===== src/rtl/branch_pkg.sv =====
// Shared branch definitions for the decoder and the execute-stage resolve unit.
// Latency: n/a (types and constants only).
// Backpressure: n/a.
package branch_pkg;

    // 3-bit branch control produced by the decoder; codes 6 and 7 are illegal.
    typedef enum logic [2:0] {
        BR_BEQ  = 3'd0,
        BR_BNE  = 3'd1,
        BR_BLT  = 3'd2,
        BR_BGE  = 3'd3,
        BR_BLTU = 3'd4,
        BR_BGEU = 3'd5
    } branch_ctrl_t;

    // Fall-through distance for a 32-bit instruction.
    localparam int unsigned BRANCH_LINK_OFFSET = 4;

endpackage


===== src/rtl/branch_compare.sv =====
// Branch condition evaluator: ctrl, a, b -> taken.
// Latency: purely combinational.
// Backpressure: none; illegal control codes evaluate to not-taken.
// Ports: ctrl_i (branch control code), a_i/b_i (operands), taken_o (condition true).
module branch_compare
    import branch_pkg::*;
#(
    parameter int XLEN = 32
) (
    input  logic [2:0]      ctrl_i,
    input  logic [XLEN-1:0] a_i,
    input  logic [XLEN-1:0] b_i,
    output logic            taken_o
);

    always_comb begin
        taken_o = 1'b0;
        case (ctrl_i)
            BR_BEQ:  taken_o = (a_i == b_i);
            BR_BNE:  taken_o = (a_i != b_i);
            BR_BLT:  taken_o = ($signed(a_i) <  $signed(b_i));
            BR_BGE:  taken_o = ($signed(a_i) >= $signed(b_i));
            BR_BLTU: taken_o = (a_i <  b_i);
            BR_BGEU: taken_o = (a_i >= b_i);
            default: taken_o = 1'b0;
        endcase
    end

endmodule


===== src/rtl/branch_resolve_unit.sv =====
// Execute-stage branch resolution: evaluates condition, computes target, reports fetch redirect.
// Latency: 2 cycles from input transfer edge to out_valid (S1 capture, S2 register).
// Backpressure: valid/ready; S2 holds while out_valid && !out_ready, S1 then holds and in_ready drops.
// Ports: clk/rst_n; in_* branch request (pc, operands, imm[12:1], control, prediction) with in_valid/in_ready;
//        flush kills both stages; out_* registered result (taken, target, redirect, redirect_pc, misaligned)
//        with out_valid/out_ready.
// Optional: define BRANCH_RESOLVE_STATS_EN to add saturating stat_branches / stat_mispredicts counters.
module branch_resolve_unit
    import branch_pkg::*;
#(
    parameter int XLEN = 32
) (
    input  logic            clk,
    input  logic            rst_n,
    input  logic            in_valid,
    output logic            in_ready,
    input  logic [XLEN-1:0] in_pc,
    input  logic [XLEN-1:0] in_rs1_data,
    input  logic [XLEN-1:0] in_rs2_data,
    input  logic [12:1]     in_imm,
    input  logic [2:0]      in_branch_control,
    input  logic            in_pred_taken,
    input  logic            flush,
    output logic            out_valid,
    input  logic            out_ready,
    output logic            out_taken,
    output logic [XLEN-1:0] out_target,
    output logic            out_redirect,
    output logic [XLEN-1:0] out_redirect_pc,
    output logic            out_misaligned
`ifdef BRANCH_RESOLVE_STATS_EN
    ,
    output logic [31:0]     stat_branches,
    output logic [31:0]     stat_mispredicts
`endif
);

    // ---------------- Stage 1 registers ----------------
    logic            s1_valid_q, s1_valid_d;
    logic [XLEN-1:0] s1_pc_q;
    logic [XLEN-1:0] s1_rs1_q;
    logic [XLEN-1:0] s1_rs2_q;
    logic [12:1]     s1_imm_q;
    logic [2:0]      s1_ctrl_q;
    logic            s1_pred_q;

    // ---------------- Stage 2 registers ----------------
    logic            s2_valid_q, s2_valid_d;
    logic            s2_taken_q;
    logic [XLEN-1:0] s2_target_q;
    logic            s2_redirect_q;
    logic [XLEN-1:0] s2_redirect_pc_q;
    logic            s2_misaligned_q;

    // ---------------- Handshake ----------------
    logic s2_load;
    logic in_fire;
    logic out_fire;

    assign s2_load  = s1_valid_q && (!s2_valid_q || out_ready);
    assign in_ready = !flush && (!s1_valid_q || s2_load);
    assign in_fire  = in_valid && in_ready;
    assign out_fire = s2_valid_q && out_ready;

    // flush wins over everything; a refill and a drain may happen in the same cycle.
    always_comb begin
        s1_valid_d = s1_valid_q;
        if (flush)
            s1_valid_d = 1'b0;
        else if (in_fire)
            s1_valid_d = 1'b1;
        else if (s2_load)
            s1_valid_d = 1'b0;
    end

    always_comb begin
        s2_valid_d = s2_valid_q;
        if (flush)
            s2_valid_d = 1'b0;
        else if (s2_load)
            s2_valid_d = 1'b1;
        else if (out_ready)
            s2_valid_d = 1'b0;
    end

    always_ff @(posedge clk or negedge rst_n) begin
        if (!rst_n) begin
            s1_valid_q <= 1'b0;
            s1_pc_q    <= '0;
            s1_rs1_q   <= '0;
            s1_rs2_q   <= '0;
            s1_imm_q   <= '0;
            s1_ctrl_q  <= '0;
            s1_pred_q  <= 1'b0;
        end else begin
            s1_valid_q <= s1_valid_d;
            if (in_fire) begin
                s1_pc_q   <= in_pc;
                s1_rs1_q  <= in_rs1_data;
                s1_rs2_q  <= in_rs2_data;
                s1_imm_q  <= in_imm;
                s1_ctrl_q <= in_branch_control;
                s1_pred_q <= in_pred_taken;
            end
        end
    end

    // ---------------- Stage 1 combinational resolve ----------------
    logic            s1_taken;
    logic [XLEN-1:0] s1_offset;
    logic [XLEN-1:0] s1_target;
    logic [XLEN-1:0] s1_fallthru;
    logic            s1_redirect;
    logic [XLEN-1:0] s1_redirect_pc;
    logic            s1_misaligned;

    branch_compare #(
        .XLEN (XLEN)
    ) u_compare (
        .ctrl_i  (s1_ctrl_q),
        .a_i     (s1_rs1_q),
        .b_i     (s1_rs2_q),
        .taken_o (s1_taken)
    );

    // B-immediate is a 13-bit signed byte offset with an implicit zero LSB.
    assign s1_offset      = {{(XLEN-13){s1_imm_q[12]}}, s1_imm_q, 1'b0};
    assign s1_target      = s1_pc_q + s1_offset;
    assign s1_fallthru    = s1_pc_q + XLEN'(BRANCH_LINK_OFFSET);
    assign s1_redirect    = s1_taken != s1_pred_q;
    assign s1_redirect_pc = s1_taken ? s1_target : s1_fallthru;
    // Only a taken branch can fault on its target; bit 0 is always zero here.
    assign s1_misaligned  = s1_taken && s1_target[1];

    always_ff @(posedge clk or negedge rst_n) begin
        if (!rst_n) begin
            s2_valid_q       <= 1'b0;
            s2_taken_q       <= 1'b0;
            s2_target_q      <= '0;
            s2_redirect_q    <= 1'b0;
            s2_redirect_pc_q <= '0;
            s2_misaligned_q  <= 1'b0;
        end else begin
            s2_valid_q <= s2_valid_d;
            if (s2_load && !flush) begin
                s2_taken_q       <= s1_taken;
                s2_target_q      <= s1_target;
                s2_redirect_q    <= s1_redirect;
                s2_redirect_pc_q <= s1_redirect_pc;
                s2_misaligned_q  <= s1_misaligned;
            end
        end
    end

    assign out_valid       = s2_valid_q;
    assign out_taken       = s2_taken_q;
    assign out_target      = s2_target_q;
    assign out_redirect    = s2_redirect_q;
    assign out_redirect_pc = s2_redirect_pc_q;
    assign out_misaligned  = s2_misaligned_q;

`ifdef BRANCH_RESOLVE_STATS_EN
    // Saturating event counters; only reset clears them, flush does not.
    logic [31:0] stat_branches_q, stat_branches_d;
    logic [31:0] stat_mispredicts_q, stat_mispredicts_d;

    always_comb begin
        stat_branches_d    = stat_branches_q;
        stat_mispredicts_d = stat_mispredicts_q;
        if (out_fire) begin
            if (stat_branches_q != 32'hFFFF_FFFF)
                stat_branches_d = stat_branches_q + 32'd1;
            if (s2_redirect_q && (stat_mispredicts_q != 32'hFFFF_FFFF))
                stat_mispredicts_d = stat_mispredicts_q + 32'd1;
        end
    end

    always_ff @(posedge clk or negedge rst_n) begin
        if (!rst_n) begin
            stat_branches_q    <= '0;
            stat_mispredicts_q <= '0;
        end else begin
            stat_branches_q    <= stat_branches_d;
            stat_mispredicts_q <= stat_mispredicts_d;
        end
    end

    assign stat_branches    = stat_branches_q;
    assign stat_mispredicts = stat_mispredicts_q;
`else
    // Output handshake is consumed by the counters only when they exist.
    logic unused_out_fire;
    assign unused_out_fire = out_fire;
`endif

endmodule

===== config.mk =====
export PLATFORM = asap7
export DESIGN_NAME = branch_resolve_unit
export DESIGN_NICKNAME = d
export VERILOG_FILES = /design/src/rtl/branch_pkg.sv /design/src/rtl/branch_compare.sv /design/src/rtl/branch_resolve_unit.sv
export SDC_FILE = /design/constraint.sdc
export NUM_CORES = 1
export LEC_CHECK = 0
export BUFFER_PORTS_ARGS = -buffer_cell BUFx2_ASAP7_75t_R
export CAP_MARGIN = 30
export CORE_MARGIN = 1
export CORE_UTILIZATION = 57
export CORNER = BC
export DETAILED_ROUTE_END_ITERATION = 7
export HOLD_SLACK_MARGIN = 2.0
export PLACE_DENSITY = 0.82
export SYNTH_ARGS = -nofsm -noshare
export SYNTH_HDL_FRONTEND = slang
export SYNTH_SLANG_ARGS = --single-unit

===== constraint.sdc =====
# times in ps, capacitances in fF
create_clock -name clk -period 450 [get_ports clk]
set_clock_uncertainty 5 [all_clocks]
set_input_delay 67.5 -clock clk [delete_from_list [all_inputs] [get_ports clk]]
set_output_delay 67.5 -clock clk [all_outputs]
set_load 5 [all_outputs]

Yosys cells after proc, flatten, opt, wreduce, memory -nomap -nowiden
Index checks and enable logic that the tools add are counted.
Cells by class
  $add $sub $neg: 2
  magnitude comparators: 4
  equality and inequality tests: 8
  mux-type cells: 8
  reduce and logical (&&, ||, !) cells: 13
Operators with widths (number)
  greater-or-equal comparator 32 bit: 2
  less-than comparator 32 bit: 2
  adder 32 x 3 -> 32 bit, second input constant: 1
  adder 32 bit: 1
  equality test 32 bit: 1
  two-way mux 32 bit: 1
  inequality test 32 bit: 1
  equality test 3 x 2 -> 1 bit, second input constant: 2
  equality test 3 bit, second input constant: 2
  two-way mux 1 bit: 6
  one-hot mux 1 bit (6 select lines): 1
  nonzero test 3 bit: 2
  logical AND 1 bit: 5
  equality test 3 x 1 -> 1 bit, second input constant: 1
  zero test 1 bit: 3
  zero test 3 bit: 1
  logical OR 1 bit: 2
  inequality test 1 bit: 1
Storage, ports and cells
  flip-flop bits (word level): 181
  output and inout bits: 69

Logic depth before layout (Yosys ltp)
Gate-level depths: netlist (run 1).
  word-level depth: 8
  depth in mapped cells: 14
  mapped depth without buffers: 12

Modules after synthesis
A second synthesis (run 1) with hierarchy kept.
Second synthesis, totals
  cells, all modules: 1340
  area, all modules: 178.736 um^2
By module, submodules not included
  branch_resolve_unit: times used 1, cells each 1153, area an instance 158.732 um^2, seq. area each 68.234 um^2
  branch_compare: times used 1, cells each 187, area an instance 20.004 um^2, seq. area each 0.000 um^2

Worst setup path after synthesis (run 1)
Ideal clock, no wire load.
  path type: reg-to-reg
  from: reg s1_pc_q[5]
  to: reg s2_redirect_pc_q[31], in the netlist out_redirect_pc[31]
  library setup time: 14.7 ps
  arrival: 326.8 ps
  setup slack: 103.5 ps
  stages on the path, launching flop included: 12
  path buffers: 1
  clock period less this slack: 346.5 ps
  cell sequence: DFFASRHQNx1 -> BUFx3 -> OR5x1 -> OR5x1 -> OR5x1 -> OR5x1 -> NOR2x2 -> NAND2x2 -> OR3x1 -> XOR2x2 -> OR2x2 -> AO22x2
Between the ends
  cells in the longest elaborated chain, start to end: 2
  elaborated cells between the ends (all ways): 3
RTL lines
  start: declaration: RTL line branch_resolve_unit.sv:40  | logic [XLEN-1:0] s1_pc_q;
  start signal: assignment: RTL line branch_resolve_unit.sv:98  | s1_pc_q <= in_pc;
  adder 32 x 3 -> 32 bit or adder 32 bit (tied branches): RTL line branch_resolve_unit.sv:129, branch_resolve_unit.sv:128
  two-way mux 32 bit *: RTL line branch_resolve_unit.sv:131  | assign s1_redirect_pc = s1_taken ? s1_target : s1_fallthru;
  end signal: assignment: RTL line branch_resolve_unit.sv:149  | s2_redirect_pc_q <= s1_redirect_pc;
  end: declaration: RTL line branch_resolve_unit.sv:52  | logic [XLEN-1:0] s2_redirect_pc_q;
Mark *: on every way between the ends. The rest lies on a longest branch, timed or not.
A chain may end at the register's enable or synchronous reset.

Final worst setup path (run 1)
  from: reg s1_pc_q[3]
  to: reg s2_redirect_pc_q[25], in the netlist out_redirect_pc[25]
The elaborated chain is that of the path after synthesis.

==> reports/qor.yml, run 1 <==
outcome: "finished, final reports clean"
yosysTopAreaCell: "DFFASRHQNx1"
vias_per_cell: 7.09
seq_power_share_pct: 35.1
drt_iter0_drc: 386
drt.antenna.violating_nets: 0
r2r-start: "s1_pc_q[3]$_DFFE_PN0P_"
seq_area_frac_synth_pct: 41.2
tightest_slew_ps: 317
r2r-end: "out_redirect_pc[25]$_DFFE_PN0P_"
grt_max_degree: 92
yosysWarningCount: 1
crit_path_start_kind: "flip-flop"
holdBufCountCts: 0
maxCapViolCount: 0
synth_top_area_share_pct: 41.2
cts_buffer_depth: 2
p_int_uw: 1520
grtUsagem2_pct: 24.9
critical_path_class: "flip-flop to flip-flop"
portBuffers: 185
yosys_most_used_dff: "DFFASRHQNx1"
layout_worst_path_cycle_share_pct: 85.3
drv_slew: 0
ys_top_cells_by_count: "DFFASRHQNx1 (180), AO21x1 (145), NOR2x1 (125), INVx1 (120), XNOR2x2 (72)"
wl_m3_mm: 1.64
ios: 186
dieArea_sq_um: 363
fp.dieW_um: 19.0
leakage_uw: 0.0966
grt_usage_pct: 11.0
drc_errors: 0
numCtsBuffers: 17
gp_congestion: 0.567
post_cts_resized: 0
p_total_uw: 2420
endpoint_kind: "flip-flop"
ys_top_cells_by_area: "DFFASRHQNx1 (41%), AO21x1 (7.7%), XNOR2x2 (7.0%), NOR2x1 (6.6%), OA21x2 (3.3%)"
initial_utilization_pct: 58.2
crit_required_ps: 494
peakVddDrop_uv: 5150
core_sq_um: 285
postCtsSetupRepairBufs: 0
synth-seq-cells: 180
dp.final_hpwl_mm: 2.40
first_pass_iters: 4
p_sw_share_pct: 37.4
mappedNetlistArea_sq_um: 166
m2Wirelength_mm: 1.13
final_layout_size_suffix_gt1_share_pct: 35.2
nets: 1596
fmax_mhz: 2610
cts_sinks: 180
setup_viol: 0
syn_inst: 1163
row_count: 62
netSwitchingPower_uw: 906
period_minus_slack_ps: 384
finalSetupTns_ps: 0
cp_max_fo: 10
wl_mm: 3.21
r2r_cells: 9
finalHoldViolations: 0
area_growth_pct: 15.5
power_frac_clock_pct: 21.5
grt_pass1_vias: 10800
p_comb_share_pct: 43.4
timing.slew.headroom_pct: 0.915
cts_tree: "done"
root_buffer: "BUFx4"
wire_per_inst_um: 1.99
clk_latency_ps: 66
grt_pass1_wl_mm: 5.22
clk_pin_slew_worst_paths_ps: 15
grt_use_m4_pct: 2.94
rsz0062_at_grt: "false"
rrSetupSlack_ps: 66
worstPathArrival_ps: 427
die_height_um: 19.0
gr-total-overflow: 0
syn_avg_cell_area_sq_um: 0.142
busiest_layer: "M2"
async_reset_ff_share_pct: 100
htreeDepth: 4
grt_use_m3_pct: 22.8
ys_types: 44
post-synth-top-count-cell: "DFFASRHQNx1"
min_path_type: "primary input to asynchronous set/reset pin"
cellPowerDensity_mw_per_mm2: 12700
vias: 11400
num_antenna_cells: 0
wl_m4_um: 343
==> worst max path at each step <==
stage | startpoint | endpoint | slack, ps | cells past startpoint
after CTS | s1_pc_q[3]$_DFFE_PN0P_ | out_redirect_pc[25]$_DFFE_PN0P_ | 69 | 9
after global routing | s1_pc_q[3]$_DFFE_PN0P_ | out_redirect_pc[25]$_DFFE_PN0P_ | 63 | 9
after global placement | s1_pc_q[3]$_DFFE_PN0P_ | out_redirect_pc[25]$_DFFE_PN0P_ | 76 | 9
after floorplan | s1_pc_q[5]$_DFFE_PN0P_ | out_redirect_pc[31]$_DFFE_PN0P_ | 103 | 11
after detailed placement | s1_pc_q[3]$_DFFE_PN0P_ | out_redirect_pc[25]$_DFFE_PN0P_ | 72 | 9
final | s1_pc_q[3]$_DFFE_PN0P_ | out_redirect_pc[25]$_DFFE_PN0P_ | 66 | 9
==> cells by family after synthesis <==
logic type	Yosys count	synth area share, %
flops	180	41.2
xor+xnor	101	9.78
compound gates	323	21.8
other cells	1	0.0264
buf+inv	201	7.05
fa+ha+maj	15	1.23
simple gates	342	18.9
==> metal layers <==
metal,vias to the layer above,part of all wire [%]
M1,4409,-
M2,6202,35
M3,724,51
M4,112,11
M5,0,3.2
M6,0,0
M7,-,0
==> metrics by stage <==
stage / std cells / worst slack, ps / util, % / instance area, sq um / hold slack (ps)
global route: 1615 / 63.1 / 67.2 / 191 / 2.98
finish: 1615 / 66.3 / 67.2 / 191 / 2.63
global placement: 1583 / 76.1 / 65.2 / 186 / 35.3
floorplan: 1342 / 103 / - / 173 / 33.2
detailed placement: 1583 / 72.1 / 65.2 / 186 / 35.5
CTS: 1615 / 68.6 / 67.2 / 191 / 4.99
==> cell usage in the layout, fill, tap and decap left out, drive strengths merged, types with 21 or more instances in the layout <==
cell type,n
DFFASRHQN,180
AO21,145
AND3,28
XOR2,29
OR2,33
OA21,54
NOR2,126
NAND2,52
AO22,26
TIEHI,180
OR3,21
AND2,32
INV,129
XNOR2,72
BUF,219
==> sequential cells by signal, indices dropped and copies added, names as in the netlist <==
| name | flops |
|---|---|
| out_target | 32 |
| s1_pc_q | 32 |
| s1_rs1_q | 32 |
| s1_rs2_q | 32 |
| out_redirect_pc | 31 |
| s1_imm_q | 12 |
| s1_ctrl_q | 3 |
| out_misaligned | 1 |
| out_redirect | 1 |
| out_taken | 1 |
| out_valid | 1 |
| s1_pred_q | 1 |
| s1_valid_q | 1 |
==> final cells by class <==
type                            count  area (sq um)
Fill cell                        1504          93.4
Sequential cell                   180          68.2
Tap cell                          124          3.62
Timing Repair Buffer              198          14.9
Multi-Input combinational cell    781          85.8
Inverter                          120          5.25
Tie cell                          180          7.87
Clock inverter                     11          1.47
Clock buffer                       21          4.14
==> critical path, stage by stage (launching register included) <==
cell,delay (ps)
DFFASRHQNx1,66
OR5x1,50
OR5x1,47
OR5x1,43
OR5x1,47
OR2x2,28
NOR3x1,19
NAND2x1,16
XOR2x2,27
AO22x1,17
==> power by group through the flow <==
stage / combinational [uW] / sequential, uW / clock, uW
after floorplan: 911 / 806 / 0
after global placement: 1040 / 858 / 0
after detailed placement: 1050 / 861 / 0
after CTS: 1050 / 850 / 525
after global routing: 1090 / 860 / 544
final: 1050 / 850 / 521
(Power assumes the default switching activity.)
==> inputs of run 2 (changes only) <==
CTS_BUF_LIST = BUFx2_ASAP7_75t_R   (was default)
==> run 2 against run 1 <==
  * Worst setup slack lost 2.3 ps
  * Worst hold slack gained 6.3 ps
  * Combinational power is essentially flat
  * Cell area grew 2.6%
  * First-iteration DRC count grew 0.52%
  * Cell count grew 6.4%
  * Core utilization grew 1.7 points
  * Sequential power shrank 0.5%
  * Maximum frequency shrank 0.59%
  * Via count grew 4.7%
  * Clock power shrank 41%
  * Largest cell class unchanged
  * Largest power group unchanged
==> reports/qor.yml, run 2 (synthesis results as in run 1) <==
dieArea_sq_um: 363
num_antenna_cells: 0
tightest_slew_ps: 279
rsz0062_at_grt: "false"
nets: 1700
gp_congestion: 0.567
finalHoldViolations: 0
fmax_mhz: 2590
numCtsBuffers: 17
post_cts_resized: 0
dp.final_hpwl_mm: 2.40
placed_area_sq_um: 186
filler_cell_count: 1473
multi_input_area_sq_um: 85.8
cts_sinks: 180
ios: 186
htreeDepth: 4
grt_max_degree: 92
cts_buffer_depth: 2
peakVddDrop_uv: 4160
die_height_um: 19.0
clk_latency_ps: 65
portBuffers: 185
postCtsSetupRepairBufs: 0
drc_errors: 0
gr-total-overflow: 0
period_minus_slack_ps: 386
crit_required_ps: 495
core_sq_um: 285
setup_viol: 0
worstPathArrival_ps: 431
area_growth_pct: 18.5
grt_pass1_vias: 10800
wl_mm: 3.33
fp.dieW_um: 19.0
grt_pass1_wl_mm: 5.17
root_buffer: "BUFx2"
finalSetupTns_ps: 0
seq_area_sq_um: 68.2
stdcell_area_sq_um: 196
wl_m4_um: 346
timing.slew.headroom_pct: 12.8
layout_worst_path_cycle_share_pct: 85.8
final_cell_mix: "BUFx2 (306), DFFASRHQNx1 (180), TIEHIx1 (180)"
min_path_type: "primary input to flip-flop"
layout_commonest_cell: "BUFx2"
crit_path_start_kind: "flip-flop"
wl_m3_mm: 1.74
final_layout_size_suffix_gt1_share_pct: 39.4
drt.antenna.violating_nets: 0
grt_usage_pct: 10.8
cp_max_fo: 10
wire_per_inst_um: 1.94
drv_slew: 0
m2Wirelength_mm: 1.14
critical_path_class: "flip-flop to flip-flop"
vias: 12000
maxCapViolCount: 0
vias_per_cell: 6.97
clk_pin_slew_worst_paths_ps: 35
row_count: 62
drt_iter0_drc: 388
cellPowerDensity_mw_per_mm2: 11300
outcome: "finished, final reports clean"
leakage_uw: 0.0981
first_pass_iters: 4
cts_tree: "done"
initial_utilization_pct: 58.2
endpoint_kind: "flip-flop"
-- run 2: cell types whose count changed in the layout (fill, tap and decap cells not counted) --
cell,delta
INVx2,+3
BUFx2,+121
BUFx10,-16
BUFx4,-1
BUFx12,-3
-- run 2: worst max-delay path: stages, from the launching register on --
cell and delay, ps:
DFFASRHQNx1 71, OR5x1 50, OR5x1 46, OR5x1 43
OR5x1 47, OR2x2 28, NOR3x1 19, NAND2x1 16
XOR2x2 27, AO22x1 17
-- run 2: timing repair --
action,CTS,global route
endpoints found under the setup margin,0,0
hold buffers,1,103
endpoints found under the hold margin,1,103
-- run 2: report_power, final --
part	switching, uW	internal [uW]	leakage, uW
clock network	230	77.7	0.00170
registers	145	701	0.0208
logic	522	551	0.0756
-- run 2: per-layer routing --
| metal | share of wire (%) | up-vias | track usage [%] |
|---|---|---|---|
| M7 | 0 | - | 0 |
| M1 | - | 4617 | - |
| M2 | 34 | 6529 | 24.7 |
| M5 | 3.1 | 0 | 2.64 |
| M6 | 0 | 0 | 0 |
| M4 | 10 | 117 | 3.22 |
| M3 | 52 | 725 | 22.5 |
-- run 2: per-stage QoR --
step / std cells / total power [uW] / utilization (%) / hold slack (ps) / setup WS, ps
finish: 1719 / 2230 / 68.9 / 8.92 / 64.0
global route: 1719 / 2300 / 68.9 / 2.00 / 57.0
CTS: 1616 / 2210 / 66.3 / 2.34 / 66.4
detailed placement: 1583 / 1910 / 65.2 / 35.5 / 72.1
global placement: 1583 / 1900 / 65.2 / 35.3 / 76.1
floorplan: 1342 / 1720 / - / 33.2 / 103
-- run 2: layout make-up --
cell class                      count  share of cell area [%]
Multi-Input combinational cell    781                    43.7
Sequential cell                   180                    34.8
Timing Repair Buffer              302                    11.5
Tie cell                          180                    4.01
Inverter                          120                    2.67
Tap cell                          124                    1.84
Clock inverter                     14                   0.840
Clock buffer                       18                   0.669
-- run 2: path summary, 6_finish.rpt --
path / startpoint / slack [ps] / cells past startpoint / to
worst max-delay path: s1_pc_q[3]$_DFFE_PN0P_ / 64 / 9 / out_redirect_pc[25]$_DFFE_PN0P_
worst min-delay path: in_pc[1] / 9 / 2 / s1_pc_q[1]$_DFFE_PN0P_
worst max register to register: s1_pc_q[3]$_DFFE_PN0P_ / 64 / 9 / out_redirect_pc[25]$_DFFE_PN0P_
worst min register to register: out_taken$_DFFE_PN0P_ / 34 / 1 / out_taken$_DFFE_PN0P_
max in group asynchronous: rst_n / 289 / 3 / s1_rs2_q[2]$_DFFE_PN0P_
min in group asynchronous: rst_n / 16 / 2 / s1_rs1_q[26]$_DFFE_PN0P_
